--- src/rtl/cmp_pkg.sv ---
// cmp_pkg -- shared types for the serial comparator.
//   cmp_op_e    : operation codes accepted on the op port
//   cmp_state_e : controller states, also visible on the dbg_state port
//   idx_width() : width of the slice index register (never below 1 bit)
package cmp_pkg;

    typedef enum logic [1:0] {
        CMP_SLTU = 2'b00,
        CMP_SLT  = 2'b01,
        CMP_EQ   = 2'b10,
        CMP_NE   = 2'b11
    } cmp_op_e;

    typedef enum logic [1:0] {
        ST_IDLE = 2'b00,
        ST_RUN  = 2'b01,
        ST_DONE = 2'b10
    } cmp_state_e;

    // A single slice still needs a 1-bit index so that the register exists.
    function automatic int idx_width(input int ns);
        return (ns > 1) ? $clog2(ns) : 1;
    endfunction

endpackage

--- src/rtl/adder_n.sv ---
// adder_n -- plain W-bit adder with carry in and carry out.
//   a, b : addends
//   cin  : carry in
//   sum  : low W bits of a + b + cin
//   cout : carry out of the top bit
module adder_n #(
    parameter int W = 8
) (
    input  logic [W-1:0] a,
    input  logic [W-1:0] b,
    input  logic         cin,
    output logic [W-1:0] sum,
    output logic         cout
);

    assign {cout, sum} = {1'b0, a} + {1'b0, b} + {{W{1'b0}}, cin};

endmodule

--- src/rtl/slice_cmp.sv ---
// slice_cmp -- compares one W-bit slice of two operands.
//   x, y       : slice of the first / second operand
//   signed_top : this is the most significant slice of a signed compare
//   lt         : x < y (unsigned, after the optional sign flip)
//   eq         : x == y
// The compare is the zero-extended subtract x + ~y + 1 done on W+1 bits.
// Bit W of that (W+1)-bit difference is the borrow, and it equals the
// inverse of the carry out of the W-bit adder below, so a W-bit adder is
// enough to produce it.
module slice_cmp #(
    parameter int W = 8
) (
    input  logic [W-1:0] x,
    input  logic [W-1:0] y,
    input  logic         signed_top,
    output logic         lt,
    output logic         eq
);

    logic [W-1:0] msb_mask;
    logic [W-1:0] xs;
    logic [W-1:0] ys;
    logic [W-1:0] diff;
    logic         carry;

    // Flipping both sign bits maps two's-complement order onto unsigned order.
    always_comb begin
        msb_mask        = '0;
        msb_mask[W-1]   = signed_top;
    end

    assign xs = x ^ msb_mask;
    assign ys = y ^ msb_mask;

    adder_n #(.W(W)) u_sub (
        .a    (xs),
        .b    (~ys),
        .cin  (1'b1),
        .sum  (diff),
        .cout (carry)
    );

    assign lt = ~carry;
    assign eq = (diff == '0);

endmodule

--- src/rtl/compare_serial.sv ---
// compare_serial -- multi-cycle comparator that walks the operands one
// SLICE-bit slice per cycle, most significant slice first, and stops at the
// first slice that differs.
//   clk, rst_n          : clock, asynchronous active-low reset
//   in_valid, in_ready  : request handshake; a, b, op captured on acceptance
//   a, b, op            : operands and operation code (cmp_op_e)
//   out_valid, out_ready: result handshake
//   result              : boolean answer to op
//   lt, eq, gt          : one-hot ordering of a vs b under op's signedness
//   dbg_state           : current controller state
//
// Handshakes: a transfer happens on a rising edge where valid and ready are
// both 1. A producer holding valid keeps its payload stable until then;
// in_ready never depends on in_valid, and out_valid/result/lt/eq/gt stay
// stable from the rise of out_valid until the edge where out_ready is seen.
module compare_serial
    import cmp_pkg::*;
#(
    parameter int N     = 32,
    parameter int SLICE = 8
) (
    input  logic             clk,
    input  logic             rst_n,
    input  logic             in_valid,
    output logic             in_ready,
    input  logic [N-1:0]     a,
    input  logic [N-1:0]     b,
    input  logic [1:0]       op,
    output logic             out_valid,
    input  logic             out_ready,
    output logic             result,
    output logic             lt,
    output logic             eq,
    output logic             gt,
    output cmp_state_e       dbg_state
);

    localparam int NS    = N / SLICE;
    localparam int IDX_W = idx_width(NS);
    localparam logic [IDX_W-1:0] IDX_TOP = IDX_W'(NS - 1);

    if (N % SLICE != 0) begin : g_bad_slice
        $error("compare_serial: N must be a multiple of SLICE");
    end

    cmp_state_e        state_q;
    cmp_state_e        state_d;
    logic [N-1:0]      a_q;
    logic [N-1:0]      b_q;
    cmp_op_e           op_q;
    logic [IDX_W-1:0]  idx_q;
    logic              lt_q;
    logic              eq_q;
    logic              gt_q;
    // Held low through reset and set by the first edge after release, so
    // in_ready stays 0 while rst_n is low even though the state is IDLE.
    logic              alive_q;

    logic              accept;
    logic              s_lt;
    logic              s_eq;
    logic              signed_top;

    assign accept = in_valid && in_ready;

    // The operand registers shift left after each equal slice, so the slice
    // under test is always the top SLICE bits.
    assign signed_top = (op_q == CMP_SLT) && (idx_q == IDX_TOP);

    slice_cmp #(.W(SLICE)) u_slice (
        .x          (a_q[N-1 -: SLICE]),
        .y          (b_q[N-1 -: SLICE]),
        .signed_top (signed_top),
        .lt         (s_lt),
        .eq         (s_eq)
    );

    // State register
    always_ff @(posedge clk or negedge rst_n) begin
        if (!rst_n) begin
            state_q <= ST_IDLE;
            alive_q <= 1'b0;
        end else begin
            state_q <= state_d;
            alive_q <= 1'b1;
        end
    end

    // Next-state logic
    always_comb begin
        state_d = state_q;
        unique case (state_q)
            ST_IDLE: if (accept) state_d = ST_RUN;
            ST_RUN:  if (!s_eq || idx_q == '0) state_d = ST_DONE;
            ST_DONE: if (out_ready) state_d = ST_IDLE;
            default: state_d = ST_IDLE;
        endcase
    end

    // Outputs: everything is forced to 0 outside DONE.
    always_comb begin
        in_ready  = (state_q == ST_IDLE) && alive_q;
        out_valid = 1'b0;
        result    = 1'b0;
        lt        = 1'b0;
        eq        = 1'b0;
        gt        = 1'b0;
        if (state_q == ST_DONE) begin
            out_valid = 1'b1;
            lt        = lt_q;
            eq        = eq_q;
            gt        = gt_q;
            unique case (op_q)
                CMP_SLTU, CMP_SLT: result = lt_q;
                CMP_EQ:            result = eq_q;
                CMP_NE:            result = ~eq_q;
                default:           result = 1'b0;
            endcase
        end
    end

    assign dbg_state = state_q;

    // Datapath: operand capture, slice walk and ordering flags.
    always_ff @(posedge clk or negedge rst_n) begin
        if (!rst_n) begin
            a_q   <= '0;
            b_q   <= '0;
            op_q  <= CMP_SLTU;
            idx_q <= '0;
            lt_q  <= 1'b0;
            eq_q  <= 1'b0;
            gt_q  <= 1'b0;
        end else begin
            if (state_q == ST_IDLE && accept) begin
                a_q   <= a;
                b_q   <= b;
                op_q  <= cmp_op_e'(op);
                idx_q <= IDX_TOP;
                lt_q  <= 1'b0;
                eq_q  <= 1'b0;
                gt_q  <= 1'b0;
            end else if (state_q == ST_RUN) begin
                if (!s_eq) begin
                    lt_q <= s_lt;
                    gt_q <= ~s_lt;
                end else if (idx_q == '0) begin
                    eq_q <= 1'b1;
                end else begin
                    idx_q <= idx_q - 1'b1;
                    a_q   <= a_q << SLICE;
                    b_q   <= b_q << SLICE;
                end
            end
        end
    end

endmodule

--- config.mk ---
export PLATFORM = ihp-sg13g2
export DESIGN_NAME = compare_serial
export DESIGN_NICKNAME = d
export VERILOG_FILES = /design/src/rtl/cmp_pkg.sv /design/src/rtl/adder_n.sv /design/src/rtl/slice_cmp.sv /design/src/rtl/compare_serial.sv
export SDC_FILE = /design/constraint.sdc
export NUM_CORES = 1
export LEC_CHECK = 0
export BUFFER_PORTS_ARGS = -buffer_cell sg13g2_buf_1
export CAP_MARGIN = 15
export CORE_MARGIN = 17
export CORE_UTILIZATION = 52
export CTS_CLUSTER_DIAMETER = 50
export DETAILED_ROUTE_END_ITERATION = 10
export PLACE_DENSITY = 0.75
export REMOVE_ABC_BUFFERS = 1
export SYNTH_ARGS = -nofsm -noshare
export SYNTH_HDL_FRONTEND = slang
export SYNTH_SLANG_ARGS = --single-unit
--- constraint.sdc ---
create_clock -name clk -period 1.34 [get_ports clk]
set_clock_uncertainty 0.1 [all_clocks]
set_input_delay 0.201 -clock clk [delete_from_list [all_inputs] [get_ports clk]]
set_output_delay 0.201 -clock clk [all_outputs]
set_load 0.02 [all_outputs]
Word-level counts from Yosys, hierarchy flattened
Index checks and enable logic that the tools add are counted.
- mux-type cells: 32
- reduce and logical (&&, ||, !) cells: 18
- eq/ne operators: 11
- bitwise logic cells: 5
- add/sub/neg operators: 3
- operator list (operator ; count):
    32-bit two-way mux ; 8
    8-bit XOR ; 2
    1-bit two-way mux ; 15
    2-bit two-way mux ; 7
    8-bit by 8-bit adder with 9-bit output ; 1
    9-bit by 1-bit adder with 9-bit output (second input constant) ; 1
    3-bit AND reduction ; 3
    2-bit == test (second input constant) ; 4
    8-bit zero test ; 1
    8-bit NOT ; 1
    2-bit zero test ; 3
    2-bit inequality test (second input constant) ; 3
    2-bit case mux with 3 select lines ; 1
    2-bit nonzero test ; 3
    2-bit by 1-bit == test with 1-bit output (second input constant) ; 2
    1-bit logical AND ; 4
    2-bit by 1-bit inequality test with 1-bit output (second input constant) ; 2
    1-bit case mux with 3 select lines ; 1
    1-bit NOT ; 2
    2-bit AND reduction ; 1
    2-bit OR reduction ; 1
    2-bit by 1-bit subtractor with 2-bit output (second input constant) ; 1
    1-bit zero test ; 1
    1-bit logical OR ; 1
- input port bits: 70
- logic and storage cells: 78
- output and inout port bits: 8
- register bits: 74

Logic depth before layout (Yosys ltp)
Gate-level depths: netlist of run 1.
- depth after elaboration: 11
- mapped depth: 9
- gate-level depth less buffers: 5

Cells and area by module
Synthesis of run 1 repeated with hierarchy kept, for this count alone.
- cell total of the unflattened synthesis: 478
- area total of the unflattened synthesis: 7146.9 um^2
- by module, submodules not included (module ; cells each ; area an instance (um^2) ; seq. area each (um^2) ; times used):
    compare_serial ; 383 ; 6187.1 ; 3625.2 ; 1
    adder_n ; 81 ; 827.3 ; 0.0 ; 1
    slice_cmp ; 14 ; 132.5 ; 0.0 ; 1

Worst setup path before layout of run 1
No wires, ideal clock.
- path kind: register to register
- start: reg a_q[28]
- end: reg a_q[10]
- stages on the path, launching flop included: 9
- data required time: 1119 ps
- period minus slack after synthesis: 1286 ps
- arrival time: 1064 ps
- path buffers: 3
- library setup time: 121 ps
- setup slack: 54 ps
- cell sequence: dfrbpq_1 -> inv_4 -> a221oi_1 -> and4_1 -> buf_8 -> buf_16 -> buf_16 -> a221oi_1 -> or3_1
- word-level cells in the longest chain between the ends: 6
- ends and longest elaborated chain (element ; line ; source):
    start, declared ; compare_serial.sv:48 ; logic [N-1:0] a_q;
    start signal, assigned ; compare_serial.sv:151 ; a_q <= a_q << SLICE;
    8-bit XOR ; slice_cmp.sv:32 ; assign xs = x ^ msb_mask;
    8-bit by 8-bit adder with 9-bit output ; adder_n.sv:16 ; assign {cout, sum} = {1'b0, a} + {1'b0, b} + {{W{1'b0}}, cin};
    9-bit by 1-bit adder with 9-bit output ; adder_n.sv:16 ;
    8-bit zero test ; slice_cmp.sv:44 ; assign eq = (diff == '0);
    2-bit nonzero test (no line) ; n/a ;
    3-bit AND reduction (no line) ; n/a ;
No other way between the ends.
A chain may end at the register's enable or synchronous reset.

Final worst setup path of run 1
- start: reg b_q[31]
- end: reg a_q[13]
- word-level cells in the longest chain between the ends: 7
- ends and longest elaborated chain (element ; line ; source):
    start, declared ; compare_serial.sv:49 ; logic [N-1:0] b_q;
    start signal, assigned ; compare_serial.sv:152 ; b_q <= b_q << SLICE;
    8-bit XOR ; slice_cmp.sv:33 ; assign ys = y ^ msb_mask;
    8-bit NOT ; slice_cmp.sv:37 ; .b (~ys),
    8-bit by 8-bit adder with 9-bit output ; adder_n.sv:16 ;
    9-bit by 1-bit adder with 9-bit output ; adder_n.sv:16 ;
    8-bit zero test ; slice_cmp.sv:44 ;
    2-bit nonzero test (no line) ; n/a ;
    3-bit AND reduction (no line) ; n/a ;
No other way between the ends.

==> results of run 1 <==
-- metal layers --
layer	wire (microns)	global-route usage, %	vias to the layer above
Metal1	-	-	2182
Metal2	9681	23.89	1849
Metal3	6645	12.70	133
Metal4	797	0.4194	4
Metal5	14	0	-
-- placed cells by master, fill, tap and decap left out, types with 25 or more instances in the layout --
cell type / count
a221oi_1: 53
and2_1: 55
buf_1: 145
buf_2: 27
buf_8: 45
dfrbpq_1: 68
dlygate4sd3_1: 25
inv_1: 56
o21ai_1: 40
or3_1: 48
-- cell usage after synthesis, drive strengths merged --
cell	n	share of area, %
nand2b	6	0.65
tiehi	1	0.087
and3	16	2.4
o21ai	40	4.4
nand4	2	0.26
dfrbpq	74	44
nor4	1	0.13
xor2	1	0.17
buf	49	12
nand2	21	1.8
a21oi	5	0.54
nor2b	6	0.65
nand3	2	0.22
and2	56	6.1
inv	53	3.6
nor3	34	4.6
or3	48	7.3
and4	2	0.37
mux2	3	0.65
a221oi	53	9.2
xnor2	3	0.52
nor2	7	0.61
a21o	1	0.15
-- final cells by class --
cell class                      instances  share of cell area, %
Sequential cell                        74                  34.26
Timing Repair Buffer                  239                  26.33
Inverter                               53                  2.804
Clock buffer                           17                  3.693
Tie cell                                1                0.06839
Clock inverter                          6                 0.3077
Multi-Input combinational cell        307                  32.54
-- worst paths after layout --
| kind | start | endpoint | slack [ns] | cells past startpoint |
|---|---|---|---|---|
| worst min-delay path | b[10] | b_q[10] | 0.02 | 3 |
| max in group asynchronous | rst_n | a_q[10] | 0.70 | 3 |
| worst max register to register | b_q[31] | a_q[13] | -0.11 | 7 |
| worst max-delay path | b_q[31] | a_q[13] | -0.11 | 7 |
| worst min register to register | a_q[2] | a_q[2] | 0.20 | 2 |
| min in group asynchronous | rst_n | a_q[6] | 0.12 | 1 |
-- cells by family (layout without fill, tap and decap cells) --
group | Yosys count | count (layout)
compound gates | 99 | 99
buf+inv | 102 | 315
simple gates | 201 | 201
xor+xnor | 4 | 4
other cells | 1 | 1
mux | 3 | 3
flops | 74 | 74
-- flip-flops by register name, indices dropped and copies added (netlist names) --
register and cells:
eq_q 1, idx_q 2, dbg_state 2, gt_q 1, alive_q 1, a_q 32
b_q 32, op_q 2, lt_q 1
-- worst register-to-register path, stage delays in order, from the launching register on --
cell	delay (ns)
dfrbpq_2	0.19
xor2_1	0.12
a221oi_1	0.16
and4_2	0.29
buf_8	0.11
buf_1	0.08
a221oi_1	0.12
or3_1	0.16
-- report_power, final --
group          internal (mW)  total (mW)  switching (mW)
clock network          0.913        1.52           0.609
logic                   1.02        1.99           0.972
registers               3.89        4.09           0.202
total                   5.83        7.61            1.78
-- through the flow --
| stage | setup TNS (ns) | util [%] | cells | setup WS [ns] | hold slack (ns) |
|---|---|---|---|---|---|
| after floorplan | -146.36 | - | 435 | -2.070 | 0.1647 |
| after global placement | -0.01587 | 59.60 | 629 | -0.009571 | 0.1911 |
| final | -2.779 | 69.50 | 697 | -0.1120 | 0.02104 |
| after detailed placement | -3.421 | 59.60 | 629 | -0.09346 | 0.1968 |
| after CTS | -1.642 | 66.25 | 677 | -0.05641 | 0.003215 |
| after global routing | -10.13 | 69.50 | 697 | -0.2142 | 0.001176 |
-- timing repair --
item | in CTS | in global routing
endpoints found under the hold margin | 19 | 6
setup endpoints to repair | 75 | 76
hold buffers | 19 | 6
gates resized for setup | 29 | 35
setup buffers | 6 | 14
pin swaps | 11 | 36
==> flow_metrics.env, run 1 <==
export IMPL_final_seq_area_sq_mm=0.003636
export IMPL_worstPathCellList="xor2_1, a221oi_1, and4_2, buf_8, buf_1, a221oi_1, or3_1"
export IMPL_cts_buffers=17
export IMPL_p_total_mw=7.609
export IMPL_gr_total_overflow=0
export IMPL_relSlewSlack_pct=89.39
export IMPL_worstPathRequired_ns=1.46
export IMPL_violations="max-fanout violations, negative setup slack"
export IMPL_die_h_microns=160.6
export IMPL_muxShareOfSynthArea_pct=0.6536
export IMPL_synth_comb_area_leader="simple AND/OR/NAND/NOR gates"
export IMPL_syn_inst=484
export IMPL_crit_family="simple AND/OR/NAND/NOR gates"
export IMPL_crit_fanout=7
export IMPL_period_share_pct=108.4
export IMPL_drtAntennaViolNets=0
export IMPL_crit_type="reg2reg"
export IMPL_clockBufferDepth=2
export IMPL_area_delta_synth_final_pct=27.43
export IMPL_cts_root_buf="buf_4"
export IMPL_synth_cell_types=31
export IMPL_dieWidth_microns=160.6
export IMPL_start_util_pct=54.54
export IMPL_outcome="finished, violations left"
export IMPL_core_sq_mm=0.01527
export IMPL_clkSlewWorstSetupHoldPaths_ns=0.04
export IMPL_drive_gt1_share_pct=16.64
export IMPL_gp_congestion=0.4906
export IMPL_finalHoldViolations=0
export IMPL_worst_ep_arrival_time_ns=1.57
export IMPL_drt_iter0_markers=339
export IMPL_num_vias=4168
export IMPL_dp_hpwl_microns=12640
export IMPL_antenna_found_initial=0
export IMPL_max_freq_mhz=688.7
export IMPL_io_pins=78
export IMPL_clk_latency_ns=0.34
export IMPL_hold_class="in2reg"
export IMPL_setup_viol=59
export IMPL_n_antenna_cell=0
export IMPL_via_per_inst=5.980
export IMPL_die_area_sq_mm=0.02578
export IMPL_nWellTaps=0
export IMPL_seq_area_frac_synth_pct=43.53
export IMPL_rows=32
export IMPL_ir_drop_mv=16.53
export IMPL_synth_warnings=1
export IMPL_layout_setup_ws_ns=-0.1120
export IMPL_finalCriticalPeriod_ns=1.452
export IMPL_portBuffers=77
export IMPL_h_tree_depth=4
export IMPL_start_kind="flip-flop"
export IMPL_multiInputGateArea_sq_mm=0.003453
export IMPL_critical_path_endpoint_type="flip-flop"
export IMPL_grt_use_total_pct=8.909
export IMPL_synthXorXnorAreaFrac_pct=0.6972
export IMPL_grt_pass1_vias=4337
export IMPL_wl_microns=17140
export IMPL_grt_pass1_wl_microns=26860
export IMPL_nets=763
export IMPL_syn_area_per_cell_sq_um=17.21
export IMPL_drcViolationCount=0
export IMPL_crit_top_cell="a221oi_1"
export IMPL_synth_simple_gate_area_share_pct=25.16
export IMPL_grt_setup_unrepaired="yes"
export IMPL_crit_slowest_cell="and4_2"
export IMPL_placed_area_sq_mm=0.009101
export IMPL_synth_seq_cells=74
export IMPL_firstDrtPassIters=5
export IMPL_grt_max_degree=17
export IMPL_fillCellCount=714
export IMPL_finalInstanceArea_sq_mm=0.01061
export IMPL_cts_tree="done"
export IMPL_slew_viol_final=0
export IMPL_power_density_mw_per_mm2=717.0
export IMPL_tightestPinTransition_ns=0.2660
export IMPL_worst_path_buf_inv=2
export IMPL_avgRoutedWirePerCell_microns=24.59
export IMPL_cap_viol_max_count=0
export IMPL_synthesis_area_sq_mm=0.008328
export IMPL_cts_sinks=74
export IMPL_leakagePower_nw=380.4
export IMPL_synth_compound_area_share_pct=14.29
export IMPL_drv_fanout=1
export IMPL_critPathMaxStageDelay_ns=0.29
(Power assumes the default switching activity.)
==> run 2: changes to the inputs <==
- CORE_UTILIZATION: 52 -> 40
- PLACE_DENSITY: 0.75 -> 0.59
- SKIP_CTS_REPAIR_TIMING: unset -> 1
==> run 2 against run 1 <==
The run still ends with max-fanout violations, negative setup slack unresolved; register-to-register slack improved by 0.06 ns; setup slack improved by 0.064 ns; worst hold slack got worse by 0.0098 ns; final area barely moved; flip-flop and latch count did not move; sequential power barely moved; power rose by 11%; critical path type unchanged; largest power group unchanged; highest routed layer unchanged.
==> flow_metrics.env, run 2 (synthesized netlist as in run 1, its figures left out) <==
export IMPL_outcome="finished, violations left"
export IMPL_violations="max-fanout violations, negative setup slack"
export IMPL_setup_viol=57
export IMPL_firstDrtPassIters=4
export IMPL_via_per_inst=5.958
export IMPL_ir_drop_mv=6.274
export IMPL_avgRoutedWirePerCell_microns=24.90
export IMPL_p_switching_mw=1.868
export IMPL_placed_area_sq_mm=0.009108
export IMPL_critPathMaxStageDelay_ns=0.27
export IMPL_n_antenna_cell=0
export IMPL_power_density_mw_per_mm2=797.6
export IMPL_final_common_cell="buf_1"
export IMPL_combPwrFrac_pct=21.7
export IMPL_grt_use_total_pct=7.155
export IMPL_max_freq_mhz=720.6
export IMPL_cts_root_buf="buf_8"
export IMPL_slew_viol_final=0
export IMPL_p_total_mw=8.471
export IMPL_finalSetupTns_ns=-1.626
export IMPL_die_area_sq_mm=0.03179
export IMPL_dieWidth_microns=178.3
export IMPL_antenna_found_initial=0
export IMPL_grt_max_degree=17
export IMPL_grt_setup_unrepaired="yes"
export IMPL_cts_buffers=17
export IMPL_reg_largest_list="a_q (32), b_q (32)"
export IMPL_drtAntennaViolNets=0
export IMPL_gr_total_overflow=0
export IMPL_dpl_cell_count=624
export IMPL_drt_iter0_markers=224
export IMPL_clockBufferDepth=2
export IMPL_grtUsagemetal3_pct=11.37
export IMPL_rows=37
export IMPL_clk_latency_ns=0.29
export IMPL_gp_congestion=0.4917
export IMPL_area_delta_synth_final_pct=27.52
export IMPL_finalHoldViolations=0
export IMPL_num_vias=3998
export IMPL_seqPwrFrac_pct=48.2
export IMPL_cts_tree="done"
export IMPL_worstPathRequired_ns=1.41
export IMPL_io_pins=78
export IMPL_grt_pass1_vias=4154
export IMPL_core_sq_mm=0.02014
export IMPL_period_share_pct=103.6
export IMPL_fin_util_pct=52.73
export IMPL_finalInstanceArea_sq_mm=0.01062
export IMPL_layout_setup_ws_ns=-0.04775
export IMPL_drv_fanout=1
export IMPL_worst_ep_arrival_time_ns=1.46
export IMPL_hold_class="in2reg"
export IMPL_p_int_mw=6.602
export IMPL_nWellTaps=0
export IMPL_critical_path_endpoint_type="flip-flop"
export IMPL_start_util_pct=41.35
export IMPL_drive_gt1_share_pct=16.99
export IMPL_leakagePower_nw=676.2
export IMPL_switching_share_pct=22.05
export IMPL_grtUsagemetal2_pct=17.91
export IMPL_grt_pass1_wl_microns=26320
export IMPL_holdWs_ns=0.01126
export IMPL_pre_cts_ws_ns=-0.1600
export IMPL_finalCriticalPeriod_ns=1.388
export IMPL_metal4_usage_pct=0.04235
export IMPL_crit_slowest_cell="and4_2"
export IMPL_clkPwrFrac_pct=30.1
export IMPL_tightestPinTransition_ns=0.2491
export IMPL_wl_microns=16710
export IMPL_nets=737
export IMPL_worstPathCellList="inv_4, a221oi_1, and4_2, buf_8, buf_8, a221oi_1, or3_1"
export IMPL_crit_type="reg2reg"
export IMPL_portBuffers=77
export IMPL_start_kind="flip-flop"
export IMPL_mostFrequentLayoutCells="132 x buf_1, 72 x dfrbpq_1, 57 x inv_1"
export IMPL_dp_hpwl_microns=12630
export IMPL_h_tree_depth=4
export IMPL_fin_cells=671
export IMPL_relSlewSlack_pct=90.06
export IMPL_drcViolationCount=0
export IMPL_cts_sinks=74
export IMPL_fillCellCount=1142
export IMPL_clkSlewWorstSetupHoldPaths_ns=0.03
export IMPL_crit_fanout=8
export IMPL_cap_viol_max_count=0
export IMPL_top_usage_layer="Metal2"
export IMPL_die_h_microns=178.3
==> run 2: cell type report <==
class / instances / area (sq um) / area share (%)
clock buffers: 17 / 749.3 / 7.056
clock inverters: 6 / 32.66 / 0.3075
inverters: 53 / 295.7 / 2.785
multi-input cells: 307 / 3514 / 33.09
flip-flops and latches: 74 / 3629 / 34.17
tie cells: 1 / 7.258 / 0.06834
repair buffers: 213 / 2391 / 22.52
==> run 2: worst paths after layout <==
check                      slack (ns)       from           end  cells after the start
min in group asynchronous        0.19      rst_n       a_q[22]                      1
setup reg to reg                -0.05    a_q[28]       a_q[25]                      7
hold reg to reg                  0.20     b_q[1]        b_q[1]                      2
max in group asynchronous        0.58      rst_n  dbg_state[1]                      3
setup / recovery                -0.05    a_q[28]       a_q[25]                      7
hold / removal                   0.01  out_ready  dbg_state[1]                      3
==> run 2: metal layers <==
layer | part of all wire [%] | vias to the layer above | wire [microns]
Metal2 | 53 | 1781 | 8859
Metal4 | 3.1 | 2 | 526
Metal1 | - | 2129 | -
Metal5 | 0.024 | - | 4
Metal3 | 44 | 86 | 7318
==> run 2: worst max-delay path: cells and delay by family (launching register included) <==
kind	cells	cell delay [ns]
and+or+nand+nor	2	0.42
DFF	1	0.22
buffers and inverters	3	0.23
AOI/OAI and AO/OA	2	0.29
==> run 2: power by group through the flow <==
stage | Clock [mW] | Sequential (mW) | Combinational (mW)
6_report | 2.55 | 4.08 | 1.84
4_1_cts | 2.59 | 4.08 | 1.66
3_5_place_dp | 0 | 4.11 | 1.65
2_1_floorplan | 0 | 4.06 | 0.984
5_1_grt | 2.68 | 4.14 | 2.06
3_3_place_gp | 0 | 4.09 | 1.61
